`src/rtl/bcd_cmd_gen_if.sv`:
```
// Button/command bundle between the board pushbuttons and the BCD counter.
// The master drives the raw buttons and observes the commands; the slave
// (bcd_cmd_gen) does the reverse.
interface bcd_cmd_gen_if;
  logic btn_up;
  logic btn_down;
  logic btn_set9;
  logic btn_set0;
  logic up;
  logic down;
  logic set9;
  logic set0;

  modport master (
    output btn_up, btn_down, btn_set9, btn_set0,
    input  up, down, set9, set0
  );

  modport slave (
    input  btn_up, btn_down, btn_set9, btn_set0,
    output up, down, set9, set0
  );
endinterface

```
`src/rtl/bcd_cmd_gen.sv`:
```
// Turns four raw, bouncing pushbuttons into single-cycle, one-hot commands
// for the BCD counter. Each button is synchronized, then debounced; a
// three-state FSM fires one command per clean press, using the priority
// set0 > set9 > up > down.
// Bit order of every 4-bit vector below: [3]=set0 [2]=set9 [1]=down [0]=up.
module bcd_cmd_gen #(
  parameter int DB_CYCLES = 16,
  parameter int CNT_W     = 16
) (
  input logic         clk,
  input logic         rst_n,
  bcd_cmd_gen_if.slave bus
);

  localparam logic [CNT_W-1:0] CNT_LAST = CNT_W'(DB_CYCLES - 1);

  typedef enum logic [1:0] {
    S_IDLE,
    S_FIRE,
    S_HOLD
  } state_t;

  logic [3:0]       w_btn;
  logic [3:0]       r_s1;
  logic [3:0]       r_s2;
  logic [3:0]       r_stb;
  logic [CNT_W-1:0] r_cnt [4];

  state_t           r_state;
  state_t           w_state_nxt;
  logic [3:0]       r_cmd;
  logic [3:0]       w_cmd_nxt;
  logic [3:0]       r_held;
  logic [3:0]       w_held_nxt;
  logic [3:0]       w_pick;

  assign w_btn = {bus.btn_set0, bus.btn_set9, bus.btn_down, bus.btn_up};

  // Two-flop synchronizer for the asynchronous button levels.
  // NOTE: sequential state uses <= so every flop samples pre-edge values;
  // with = here r_s2 would pick up the new r_s1 and the second stage would vanish.
  always_ff @(posedge clk or negedge rst_n) begin
    if (!rst_n) begin
      r_s1 <= '0;
      r_s2 <= '0;
    end else begin
      r_s1 <= w_btn;
      r_s2 <= r_s1;
    end
  end

  // Per-button debounce: a level change must persist DB_CYCLES edges; any
  // bounce back to the stable level restarts the count.
  // NOTE: the counter array is reset element by element; it is a handful of
  // flops, not a RAM, and a press held through reset must restart from zero.
  always_ff @(posedge clk or negedge rst_n) begin
    if (!rst_n) begin
      r_stb <= '0;
      for (int i = 0; i < 4; i++) r_cnt[i] <= '0;
    end else begin
      for (int i = 0; i < 4; i++) begin
        if (r_s2[i] == r_stb[i]) begin
          r_cnt[i] <= '0;
        end else if (r_cnt[i] == CNT_LAST) begin
          r_stb[i] <= r_s2[i];
          r_cnt[i] <= '0;
        end else begin
          r_cnt[i] <= r_cnt[i] + CNT_W'(1);
        end
      end
    end
  end

  // Fixed-priority pick among debounced presses: set0 > set9 > up > down.
  always_comb begin
    if      (r_stb[3]) w_pick = 4'b1000;
    else if (r_stb[2]) w_pick = 4'b0100;
    else if (r_stb[0]) w_pick = 4'b0001;
    else if (r_stb[1]) w_pick = 4'b0010;
    else               w_pick = 4'b0000;
  end

  // Next-state and next-command logic. HOLD waits for the button that fired
  // to release; any other button still pressed then fires from IDLE.
  // NOTE: every output of this block gets a default first, so no path can
  // leave a value unassigned and infer a latch.
  always_comb begin
    w_state_nxt = r_state;
    w_cmd_nxt   = '0;
    w_held_nxt  = r_held;
    case (r_state)
      S_IDLE: begin
        if (|r_stb) begin
          w_state_nxt = S_FIRE;
          w_cmd_nxt   = w_pick;
          w_held_nxt  = w_pick;
        end
      end
      S_FIRE: w_state_nxt = S_HOLD;
      S_HOLD: begin
        if ((r_stb & r_held) == 4'b0000) w_state_nxt = S_IDLE;
      end
      default: w_state_nxt = S_IDLE;
    endcase
  end

  // State, registered command outputs and the record of which button fired.
  always_ff @(posedge clk or negedge rst_n) begin
    if (!rst_n) begin
      r_state <= S_IDLE;
      r_cmd   <= '0;
      r_held  <= '0;
    end else begin
      r_state <= w_state_nxt;
      r_cmd   <= w_cmd_nxt;
      r_held  <= w_held_nxt;
    end
  end

  assign bus.up   = r_cmd[0];
  assign bus.down = r_cmd[1];
  assign bus.set9 = r_cmd[2];
  assign bus.set0 = r_cmd[3];

endmodule
```
`src/flat_wrapper.sv`:
```
// flat-port wrapper written by rule: the top's interface ports become plain ports
module bcd_cmd_gen_flat 
#(
  parameter int DB_CYCLES = 16,
  parameter int CNT_W     = 16
)
  (clk, rst_n, bus_btn_up, bus_btn_down, bus_btn_set9, bus_btn_set0, bus_up, bus_down, bus_set9, bus_set0);
  bcd_cmd_gen_if bus_i ();
  input logic clk;
  input logic rst_n;
  input wire logic [$bits(bus_i.btn_up)-1:0] bus_btn_up;
  input wire logic [$bits(bus_i.btn_down)-1:0] bus_btn_down;
  input wire logic [$bits(bus_i.btn_set9)-1:0] bus_btn_set9;
  input wire logic [$bits(bus_i.btn_set0)-1:0] bus_btn_set0;
  output wire logic [$bits(bus_i.up)-1:0] bus_up;
  output wire logic [$bits(bus_i.down)-1:0] bus_down;
  output wire logic [$bits(bus_i.set9)-1:0] bus_set9;
  output wire logic [$bits(bus_i.set0)-1:0] bus_set0;
  assign bus_i.btn_up = bus_btn_up;
  assign bus_i.btn_down = bus_btn_down;
  assign bus_i.btn_set9 = bus_btn_set9;
  assign bus_i.btn_set0 = bus_btn_set0;
  assign bus_up = bus_i.up;
  assign bus_down = bus_i.down;
  assign bus_set9 = bus_i.set9;
  assign bus_set0 = bus_i.set0;
  bcd_cmd_gen #(.DB_CYCLES(DB_CYCLES), .CNT_W(CNT_W)) u_core (.clk(clk), .rst_n(rst_n), .bus(bus_i));
endmodule
```
`config.mk`:
```
export PLATFORM = asap7
export DESIGN_NAME = bcd_cmd_gen_flat
export DESIGN_NICKNAME = d
export VERILOG_FILES = /design/src/rtl/bcd_cmd_gen_if.sv /design/src/rtl/bcd_cmd_gen.sv /design/src/flat_wrapper.sv
export SDC_FILE = /design/constraint.sdc
export NUM_CORES = 1
export LEC_CHECK = 0
export ABC_AREA = 1
export BUFFER_PORTS_ARGS = -buffer_cell BUFx2_ASAP7_75t_R
export CORE_ASPECT_RATIO = 0.9
export CORE_MARGIN = 1
export CORE_UTILIZATION = 30
export CORNER = TC
export CTS_CLUSTER_SIZE = 28
export DETAILED_ROUTE_END_ITERATION = 7
export HOLD_SLACK_MARGIN = 10.0
export PLACE_DENSITY_LB_ADDON = 0.05
export RECOVER_POWER = 50
export SLEW_MARGIN = 20
export SYNTH_ARGS = -nofsm -noshare
export SYNTH_HDL_FRONTEND = slang
export SYNTH_SLANG_ARGS = --single-unit
```
`constraint.sdc`:
```
# times in ps, capacitances in fF
create_clock -name clk -period 250 [get_ports clk]
set_input_delay 50 -clock clk [delete_from_list [all_inputs] [get_ports clk]]
set_output_delay 50 -clock clk [all_outputs]
set_load 5 [all_outputs]
```
## Yosys cells after proc, flatten, opt, wreduce, memory -nomap -nowiden

Cells that the tools add are included.
Widths: inputs -> output; s select.

| cells by class | value |
|---|---|
| bitwise logic cells | 5 |
| multiplexer cells | 17 |
| add/subtract/negate cells | 4 |
| equality and inequality tests | 12 |
| reduce and logical (&&, ||, !) cells | 9 |

Operator list:

| kind | number |
|---|---|
| $mux 16 | 8 |
| $add 16x1->16 const B | 4 |
| $eq 16x4->1 const B | 4 |
| $mux 4 | 5 |
| $reduce_and 2->1 | 6 |
| $mux 2 | 3 |
| $pmux 2 s3 | 1 |
| $and 4x4->4 | 1 |
| $eq 1x1->1 | 4 |
| $logic_not 4->1 | 1 |
| $ne 2x1->1 const B | 2 |
| $not 1->1 | 4 |
| $reduce_or 4->1 | 1 |
| $eq 2x1->1 const B | 1 |
| $eq 2x2->1 const B | 1 |
| $logic_not 2->1 | 1 |

| word-level totals | value |
|---|---|
| output and inout port bits | 4 |
| bits in registers | 86 |
| input port bits | 6 |
| logic and storage cells | 60 |

## Logic depth before layout (Yosys ltp)

Gate-level depths: netlist of the first run.

| depth | value |
|---|---|
| depth in word-level cells | 6 |
| depth in mapped cells | 6 |
| mapped depth without buffers | 6 |

## Least setup slack after synthesis of the first run

No wires, ideal clock.

| path | value |
|---|---|
| path type | reg-to-reg |
| start | register u_core.r_cnt[32] (netlist bit) |
| end | register u_core.r_cnt[41] (netlist bit) |
| buffers on the path | 0 |
| cell stages (with the launch flop) | 6 |
| arrival | 189.9 ps |
| library setup time | 26.1 ps |
| clock period less this slack | 216.0 ps |
| path slack | 34.0 ps |
| data required time | 223.9 ps |
| cell sequence | DFFASRHQNx1 NOR2x2 NAND2x2 NOR2x2 AO21x1 AOI21x1 |

| between the ends | value |
|---|---|
| longest elaborated chain between the ends | 3 |
| elaborated cells between the ends (all ways) | 4 |
| those cells by class | 1 x add/sub; 1 x eq/ne; 2 x mux |

Ends and longest elaborated chain:

| item | line | text |
|---|---|---|
| from (decl) | bcd_cmd_gen.sv:27 | `logic [CNT_W-1:0] r_cnt [4];` |
| from (signal, indexed assignment) | bcd_cmd_gen.sv:68 | `r_cnt[i] <= r_cnt[i] + CNT_W'(1);` |
| $add 16x1->16 or $eq 16x4->1 (tied branches) | bcd_cmd_gen.sv:68, bcd_cmd_gen.sv:64 |  |
| $mux 16 * | bcd_cmd_gen.sv:64 | `end else if (r_cnt[i] == CNT_LAST) begin` |
| $mux 16 * | bcd_cmd_gen.sv:62 | `if (r_s2[i] == r_stb[i]) begin` |

Every way passes the cells marked *; elsewhere a longest branch is shown, timed or not.
A chain may end at the register's enable or synchronous reset.

## Worst setup path after layout of the first run

| path | value |
|---|---|
| start | register u_core.r_cnt[16] (netlist bit) |
| end | register u_core.r_cnt[25] (netlist bit) |

Same word-level chain as after synthesis.

==> results of run 1 <==
cell type report:
type,instances,area [um2]
repair buffers,36,2.80
fillers,1163,148
clock buffers,14,1.81
clock inverters,1,0.0875
flip-flops and latches,86,32.6
multi-input cells,329,33.5
well taps,106,3.09
tie cells,86,3.76
inverters,70,3.25
flip-flops by register name, indices dropped and copies added (netlist names):
| signal | cells |
|---|---|
| u_core.r_s1 | 4 |
| u_core.r_cmd | 4 |
| u_core.r_s2 | 4 |
| u_core.r_held | 4 |
| u_core.r_cnt | 64 |
| u_core.r_stb | 4 |
| u_core.r_state | 2 |
metrics by stage:
step,hold WS [ps],instance area [um2],std cells,setup WS [ps]
2_1_floorplan,28.8,73.1,571,34.0
6_report,15.4,80.9,728,20.3
3_5_place_dp,48.1,78.3,700,21.5
4_1_cts,11.1,80.9,726,22.3
5_1_grt,10.5,80.9,728,10.8
3_3_place_gp,48.2,78.3,700,24.4
worst register-to-register path, stage by stage, from the launching register on:
cell	delay, ps
DFFASRHQNx1	79
NOR2x2	23
NAND2x2	32
NOR2x2	33
AO21x1	31
AOI21x1	13
worst min-delay path by stage:
stage | startpoint | endpoint | slack, ps | cells past startpoint
floorplan | rst_n | u_core.r_cmd[0] | 29 | 0
global placement | u_core.r_s1[1] | u_core.r_s2[1] | 48 | 1
detailed placement | u_core.r_s1[0] | u_core.r_s2[0] | 48 | 1
CTS | bus_btn_set0 | u_core.r_s1[3] | 11 | 3
global route | bus_btn_down | u_core.r_s1[1] | 10 | 3
finish | bus_btn_down | u_core.r_s1[1] | 15 | 3
what timing repair did:
action,CTS,global route
hold buffers,11,2
setup buffers,0,0
setup endpoints to repair,0,0
endpoints found under the hold margin,32,2
power breakdown:
part / switching [uW] / internal, uW
sequential: 7.98 / 244
combinational: 33.9 / 15.6
clock: 141 / 137
total: 183 / 397
placed cells by master (no fill, tap or decap), drive strengths merged:
| cell type | instances |
|---|---|
| AND2 | 14 |
| AND3 | 38 |
| AND4 | 2 |
| AO21 | 31 |
| AOI21 | 24 |
| AOI211 | 4 |
| BUF | 50 |
| DFFASRHQN | 86 |
| INV | 71 |
| NAND2 | 72 |
| NAND3 | 17 |
| NOR2 | 84 |
| NOR3 | 4 |
| OA21 | 10 |
| OAI21 | 12 |
| OAI22 | 2 |
| OR3 | 10 |
| OR4 | 1 |
| TIEHI | 86 |
| XNOR2 | 4 |
cells by family (layout without fill, tap and decap cells):
| group | after synthesis | in the layout | share of synthesized area |
|---|---|---|---|
| simple gates | 242 | 242 | 0.345 |
| flops | 86 | 86 | 0.470 |
| compound gates | 83 | 83 | 0.129 |
| buf+inv | 70 | 121 | 0.0469 |
| xor+xnor | 4 | 4 | 0.00925 |
| other cells | 1 | 86 | 0.000631 |
metal layers:
metal	vias to the layer above	wire length, um
M1	1731	-
M2	2465	554
M3	81	579
M4	17	47
M5	0	16
M6	0	0
M7	-	0
==> impl_metrics.tcl, run 1 <==
set metrics [dict create \
    rsz0062_at_grt "no" \
    grt_use_m3 0.102 \
    grt_overflow 0 \
    yosysSeqAreaShare 0.470 \
    skew_ps 4.43 \
    num_antenna_cells 0 \
    setup_viol 0 \
    busiest_layer "M2" \
    fin_crit_sh 0.919 \
    clock_latency_ps 67 \
    grt_pass1_wl_mm 1.99 \
    dp_hpwl_um 879 \
    grt_max_degree 35 \
    r2r_slack_ps 20 \
    coreArea_um2 229 \
    drtAntennaViolNets 0 \
    ys_top_cells_by_area "DFFASRHQNx1 (47%), NAND2x1 (8.6%), NOR2x1 (8.6%)" \
    yosys.area.top_type "DFFASRHQNx1" \
    clk_path_buf_depth 2 \
    path_buf_inv 0 \
    worst-path-stages 5 \
    gp_congestion 0.533 \
    start_util 0.303 \
    synth.avg_cell_area_um2 0.143 \
    cts_tree "done" \
    rows 53 \
    die_area_um2 296 \
    port_buffers 9 \
    cts_resized 0 \
    wirelength_mm 1.20 \
    area_delta_synth_final_pct 16.6 \
    maxCapViolations 0 \
    syn_inst 486 \
    drive_above_1_share 0.175 \
    period_needed_ps 230 \
    async_flop_share 1.00 \
    r2r_start "u_core.r_cnt[16]" \
    syn_area_um2 69.4 \
    crit_fanout 8 \
    drt_iter0_drc 52 \
    crit_required_ps 298 \
    worstRegToRegCells 5 \
    clock_sinks 86 \
    critPathKind "register to register" \
    fin_nets 624 \
    crit_path_top_delay_cell "DFFASRHQNx1" \
    die_y_um 16.4 \
    p_leak_uw 0.0523 \
    drcViolationCount 0 \
    synth.most_common_cell "DFFASRHQNx1" \
    drtPass1Iterations 2 \
    ys.warnings.count 1 \
    status "completed" \
    ys.flop_type "DFFASRHQNx1" \
    die_w_um 18.0 \
    m4_usage 0.0182 \
    clock.fmax_mhz 4350 \
    timing.final.hold_violations 0 \
    first_global_vias 4111 \
    finalPower_uw 579 \
    cts_buffers 9 \
    ys_seq_elements 86 \
    ios 10 \
    clk_pin_slew_worst_paths_ps 25 \
    viasPerCell 5.90 \
    dr_total_vias 4294 \
    power_density_nw_per_um2 7160 \
    synth_common_cells "DFFASRHQNx1 (86), NAND2x1 (68), NOR2x1 (68)" \
    cts_max_level 3 \
    drv_slew 0 \
    cp.arrival_ps 277 \
    cp_cell_sequence "NOR2x2, NAND2x2, NOR2x2, AO21x1, AOI21x1" \
    track_usage 0.0529 \
    max_stage_delay_ps 79 \
    endpoint "u_core.r_cnt[25]" \
    slew_headroom 0.512 \
    root_buffer "BUFx4" \
    crit_top_cell "NOR2x2" \
    ir_worst_vdd_mv 3.61 \
    crit_path_start_kind "register" \
    finalSetupTns_ps 0 \
    m2_usage 0.128 \
    hp-class "input pin to register" \
    yosysUniqueCellTypes 23 \
    end_kind "register" \
    tightest_slew_ps 156 \
    post-route-util 0.354 \
    startpoint "u_core.r_cnt[16]" \
    synth_top_area_share 0.470 \
    avgRoutedWirePerCell_um 1.65 \
    worstReg2RegEnd "u_core.r_cnt[25]" \
    path_delay_family "simple AND/OR/NAND/NOR gates" \
]
(Power assumes the default switching activity.)
==> run 2: changes to the inputs <==
--- a/config.mk
+++ b/config.mk
@@ -6,7 +6,9 @@
 export NUM_CORES = 1
 export LEC_CHECK = 0
 export ABC_AREA = 1
-export BUFFER_PORTS_ARGS = -buffer_cell BUFx2_ASAP7_75t_R
+export BUFFER_PORTS_ARGS = -buffer_cell BUFx4_ASAP7_75t_R
+export CELL_PAD_IN_SITES_DETAIL_PLACEMENT = 1
+export CELL_PAD_IN_SITES_GLOBAL_PLACEMENT = 1
 export CORE_ASPECT_RATIO = 0.9
 export CORE_MARGIN = 1
 export CORE_UTILIZATION = 30
==> run 2 against run 1 <==
Count of clock-buffer cells in the layout is the same. Via count grew 0.47%. Clock skew is 0.068 ps higher. Non-clock buffer count is 4 lower. Worst hold slack better by 7.8 ps. First-iteration DRC count up 31%. Largest cell class unchanged. Highest routed layer unchanged.
==> impl_metrics.tcl, run 2 (same netlist as run 1, synthesis figures left out) <==
set metrics [dict create \
    cts_tree "done" \
    m2_usage 0.130 \
    cp.arrival_ps 276 \
    skew_ps 4.50 \
    drv_slew 0 \
    dp_hpwl_um 933 \
    drcViolationCount 0 \
    slew_headroom 0.648 \
    grt_pass1_wl_mm 2.10 \
    start_util 0.303 \
    status "completed" \
    root_buffer "BUFx4" \
    port_buffers 9 \
    fin_crit_sh 0.919 \
    cts_setup_buffers 0 \
    area_delta_synth_final_pct 16.2 \
    first_global_vias 4269 \
    drtPass1Iterations 4 \
    crit_path_start_kind "register" \
    die_y_um 16.4 \
    p_leak_uw 0.0521 \
    viasPerCell 5.97 \
    drive_above_1_share 0.169 \
    crit_top_cell "NOR2x2" \
    track_usage 0.0555 \
    clock.fmax_mhz 4350 \
    cp_cell_sequence "NOR2x2, NAND2x2, NOR2x2, INVx1, NAND2x1, AND3x1" \
    largest_register "u_core.r_cnt" \
    ios 10 \
    drtAntennaViolNets 0 \
    rsz0062_at_grt "no" \
    coreArea_um2 229 \
    power_density_nw_per_um2 6960 \
    hp-class "input pin to register" \
    clock_latency_ps 65 \
    tightest_slew_ps 113 \
    post-route-util 0.353 \
    num_antenna_cells 0 \
    grt_overflow 0 \
    cts_buffers 9 \
    largest_register_ffs 64 \
    avgRoutedWirePerCell_um 1.74 \
    die_w_um 18.0 \
    wirelength_mm 1.26 \
    clk_path_buf_depth 2 \
    final_cell_mix "DFFASRHQNx1 (86), TIEHIx1 (86), NAND2x1 (68), NOR2x1 (68), INVx1 (60)" \
    drt_iter0_drc 68 \
    critPathKind "register to register" \
    gp_congestion 0.537 \
    finalSetupTns_ps 0 \
    cts_max_level 3 \
    path_delay_family "simple AND/OR/NAND/NOR gates" \
    period_needed_ps 230 \
    setup_viol 0 \
    rows 53 \
    ir_worst_vdd_mv 3.14 \
    crit_fanout 8 \
    grt_max_degree 24 \
    crit_path_top_delay_cell "DFFASRHQNx1" \
    end_kind "register" \
    busiest_layer "M2" \
    m4_usage 0.0149 \
    clk_pin_slew_worst_paths_ps 26 \
    fin_nets 620 \
    path_buf_inv 1 \
    clock_sinks 86 \
    timing.final.hold_violations 0 \
    die_area_um2 296 \
    hold_slack_ps 23.2 \
    max_stage_delay_ps 81 \
    crit_required_ps 296 \
    maxCapViolations 0 \
    dr_total_vias 4314 \
    grt_use_m3 0.113 \
]
==> run 2: changes by cell type in the layout (fill, tap and decap cells not counted), sizes merged <==
cell and delta:
INV -1, BUF -4
==> run 2: power by group <==
group | internal [uW] | switching [uW] | total [uW]
Clock | 125 | 134 | 260
Sequential | 244 | 8.02 | 252
Combinational | 16.0 | 34.2 | 50.2
Total | 385 | 176 | 562
==> run 2: timing repair <==
item / CTS / global route
endpoints found under the hold margin: 26 / 0
hold buffers: 10 / 0
gates resized for setup: 0 / 0
==> run 2: layout make-up <==
type / count / area, um2
fillers: 1328 / 148
multi-input cells: 329 / 33.5
flip-flops and latches: 86 / 32.6
tie cells: 86 / 3.76
inverters: 70 / 3.25
well taps: 106 / 3.09
repair buffers: 32 / 2.74
clock buffers: 14 / 1.72
==> run 2: worst paths after layout <==
path / start / end / slack (ps) / depth (start not counted)
min in group asynchronous: rst_n / u_core.r_cnt[9] / 38 / 3
max: u_core.r_cnt[48] / u_core.r_cnt[56] / 20 / 6
min reg2reg: u_core.r_s1[1] / u_core.r_s2[1] / 47 / 1
max in group asynchronous: rst_n / u_core.r_cnt[35] / 177 / 3
min: bus_btn_up / u_core.r_s1[0] / 23 / 3
max reg2reg: u_core.r_cnt[48] / u_core.r_cnt[56] / 20 / 6
==> run 2: metal layers <==
layer	wire [um]	share of wire
M2	572	0.45
M3	632	0.50
M4	37	0.029
M5	19	0.015
M6	0	0
M7	0	0
==> run 2: worst min-delay path, cell delays in order <==
cell and delay [ps]:
BUFx2 15, BUFx4 24, BUFx2 18
==> run 2: per-stage QoR <==
step	power (uW)	setup slack (ps)	instance area (um2)	std cells
after floorplan	292	34.0	73.1	571
after global placement	308	24.1	78.4	699
after detailed placement	308	19.9	78.4	699
after CTS	575	19.0	80.8	723
after global routing	589	10.4	80.6	723
final	562	20.3	80.6	723
==> run 3: changes to the inputs <==
--- a/config.mk
+++ b/config.mk
@@ -11,7 +11,7 @@
 export CELL_PAD_IN_SITES_GLOBAL_PLACEMENT = 1
 export CORE_ASPECT_RATIO = 0.9
 export CORE_MARGIN = 1
-export CORE_UTILIZATION = 30
+export CORE_UTILIZATION = 51
 export CORNER = TC
 export CTS_CLUSTER_SIZE = 28
 export DETAILED_ROUTE_END_ITERATION = 7
==> run 3 against run 2 <==
Fmax down 0.38%. Critical path depth down 1. Worst hold slack improved by 0.70 ps. Critical path type unchanged. Largest power group unchanged.
==> impl_metrics.tcl, run 3 (same netlist as run 1, synthesis figures left out) <==
set metrics [dict create \
    finalSetupTns_ps 0 \
    largest_register "u_core.r_cnt" \
    setup_viol 0 \
    hp-start "bus_btn_down" \
    first_global_vias 4420 \
    timing.final.hold_violations 0 \
    hold_buffers 9 \
    ios 10 \
    port_buffers 9 \
    largest_register_ffs 64 \
    die_w_um 14.3 \
    die_y_um 13.1 \
    drtAntennaViolNets 0 \
    clock_latency_ps 65 \
    hp-class "input pin to register" \
    track_usage 0.0859 \
    grt_overflow 0 \
    startpoint "u_core.r_cnt[49]" \
    holdPathStages 3 \
    fin_crit_sh 0.922 \
    worstRegToRegCells 5 \
    dp_hpwl_um 902 \
    area_delta_synth_final_pct 15.2 \
    critPathKind "register to register" \
    tightest_slew_ps 157 \
    post-route-util 0.604 \
    clock.fmax_mhz 4340 \
    slew_headroom 0.510 \
    regArea_um2 32.6 \
    cp.arrival_ps 277 \
    multi_input_area_um2 33.5 \
    cts_resized 0 \
    clk_path_buf_depth 2 \
    grt_max_degree 36 \
    final_cell_mix "DFFASRHQNx1 (86), TIEHIx1 (86), NAND2x1 (68), NOR2x1 (68), INVx1 (60)" \
    die_area_um2 187 \
    hold_slack_ps 23.9 \
    power_density_nw_per_um2 7040 \
    cts_setup_buffers 0 \
    skew_ps 3.94 \
    root_buffer "BUFx4" \
    grt_pass1_wl_mm 2.08 \
    crit_required_ps 297 \
    start_util 0.524 \
    num_antenna_cells 0 \
    dr_total_vias 4512 \
    gp_congestion 0.551 \
    cts_buffers 9 \
    drt_iter0_drc 89 \
    crit_path_start_kind "register" \
    avgRoutedWirePerCell_um 1.76 \
    cts_tree "done" \
    crit_fanout 8 \
    fin_nets 620 \
    rsz0062_at_grt "no" \
    p_leak_uw 0.0520 \
    rows 40 \
    clk_pin_slew_worst_paths_ps 27 \
    end_kind "register" \
    cts_max_level 3 \
    drv_slew 0 \
    period_needed_ps 231 \
    ir_worst_vdd_mv 2.81 \
    status "completed" \
    r2r_start "u_core.r_cnt[49]" \
    viasPerCell 6.45 \
    drive_above_1_share 0.171 \
    fill_cells 989 \
    wirelength_mm 1.23 \
    drcViolationCount 0 \
    maxCapViolations 0 \
    coreArea_um2 132 \
    drtPass1Iterations 3 \
    clock_sinks 86 \
]
run 3: per-layer routing:
| metal | share of wire | routed length (um) | GRT usage |
|---|---|---|---|
| M7 | 0 | 0 | 0 |
| M6 | 0 | 0 | 0 |
| M5 | 0.018 | 22 | 0.0244 |
| M4 | 0.044 | 54 | 0.0163 |
| M3 | 0.53 | 655 | 0.186 |
| M2 | 0.40 | 498 | 0.192 |
run 3: through the flow:
stage / setup WS (ps) / cells / total power [uW] / instance area (um2)
2_1_floorplan: 34.0 / 571 / 292 / 73.1
3_3_place_gp: 25.3 / 673 / 307 / 77.5
3_5_place_dp: 16.6 / 673 / 308 / 77.5
4_1_cts: 20.0 / 698 / 563 / 80.0
5_1_grt: 11.4 / 699 / 581 / 79.9
6_report: 19.4 / 699 / 563 / 79.9
run 3: power breakdown:
part / leakage [uW] / total, uW / switching (uW) / internal, uW
sequential: 0.0126 / 252 / 8.38 / 244
combinational: 0.0373 / 50.5 / 34.6 / 15.8
clock: 0.00217 / 260 / 141 / 120
run 3: critical path, stage by stage, from the launching register on:
cell         delay (ps)
DFFASRHQNx1          78
NOR2x2               25
NAND2x2              33
NOR2x2               28
INVx3                16
AND3x1               29
run 3: path summary, 6_finish.rpt:
kind                                    end  slack, ps
max in group asynchronous   u_core.r_cnt[1]         86
hold reg to reg              u_core.r_s2[1]         46
setup reg to reg           u_core.r_cnt[54]         19
hold / removal               u_core.r_s1[1]         24
setup / recovery           u_core.r_cnt[54]         19
min in group asynchronous  u_core.r_cnt[28]         37
run 3: cell type report:
cell class / count / share of cell area
multi-input cells: 329 / 0.419
well taps: 80 / 0.0292
flip-flops and latches: 86 / 0.408
tie cells: 86 / 0.0471
repair buffers: 32 / 0.0339
clock inverters: 2 / 0.00201
clock buffers: 14 / 0.0203
inverters: 70 / 0.0407
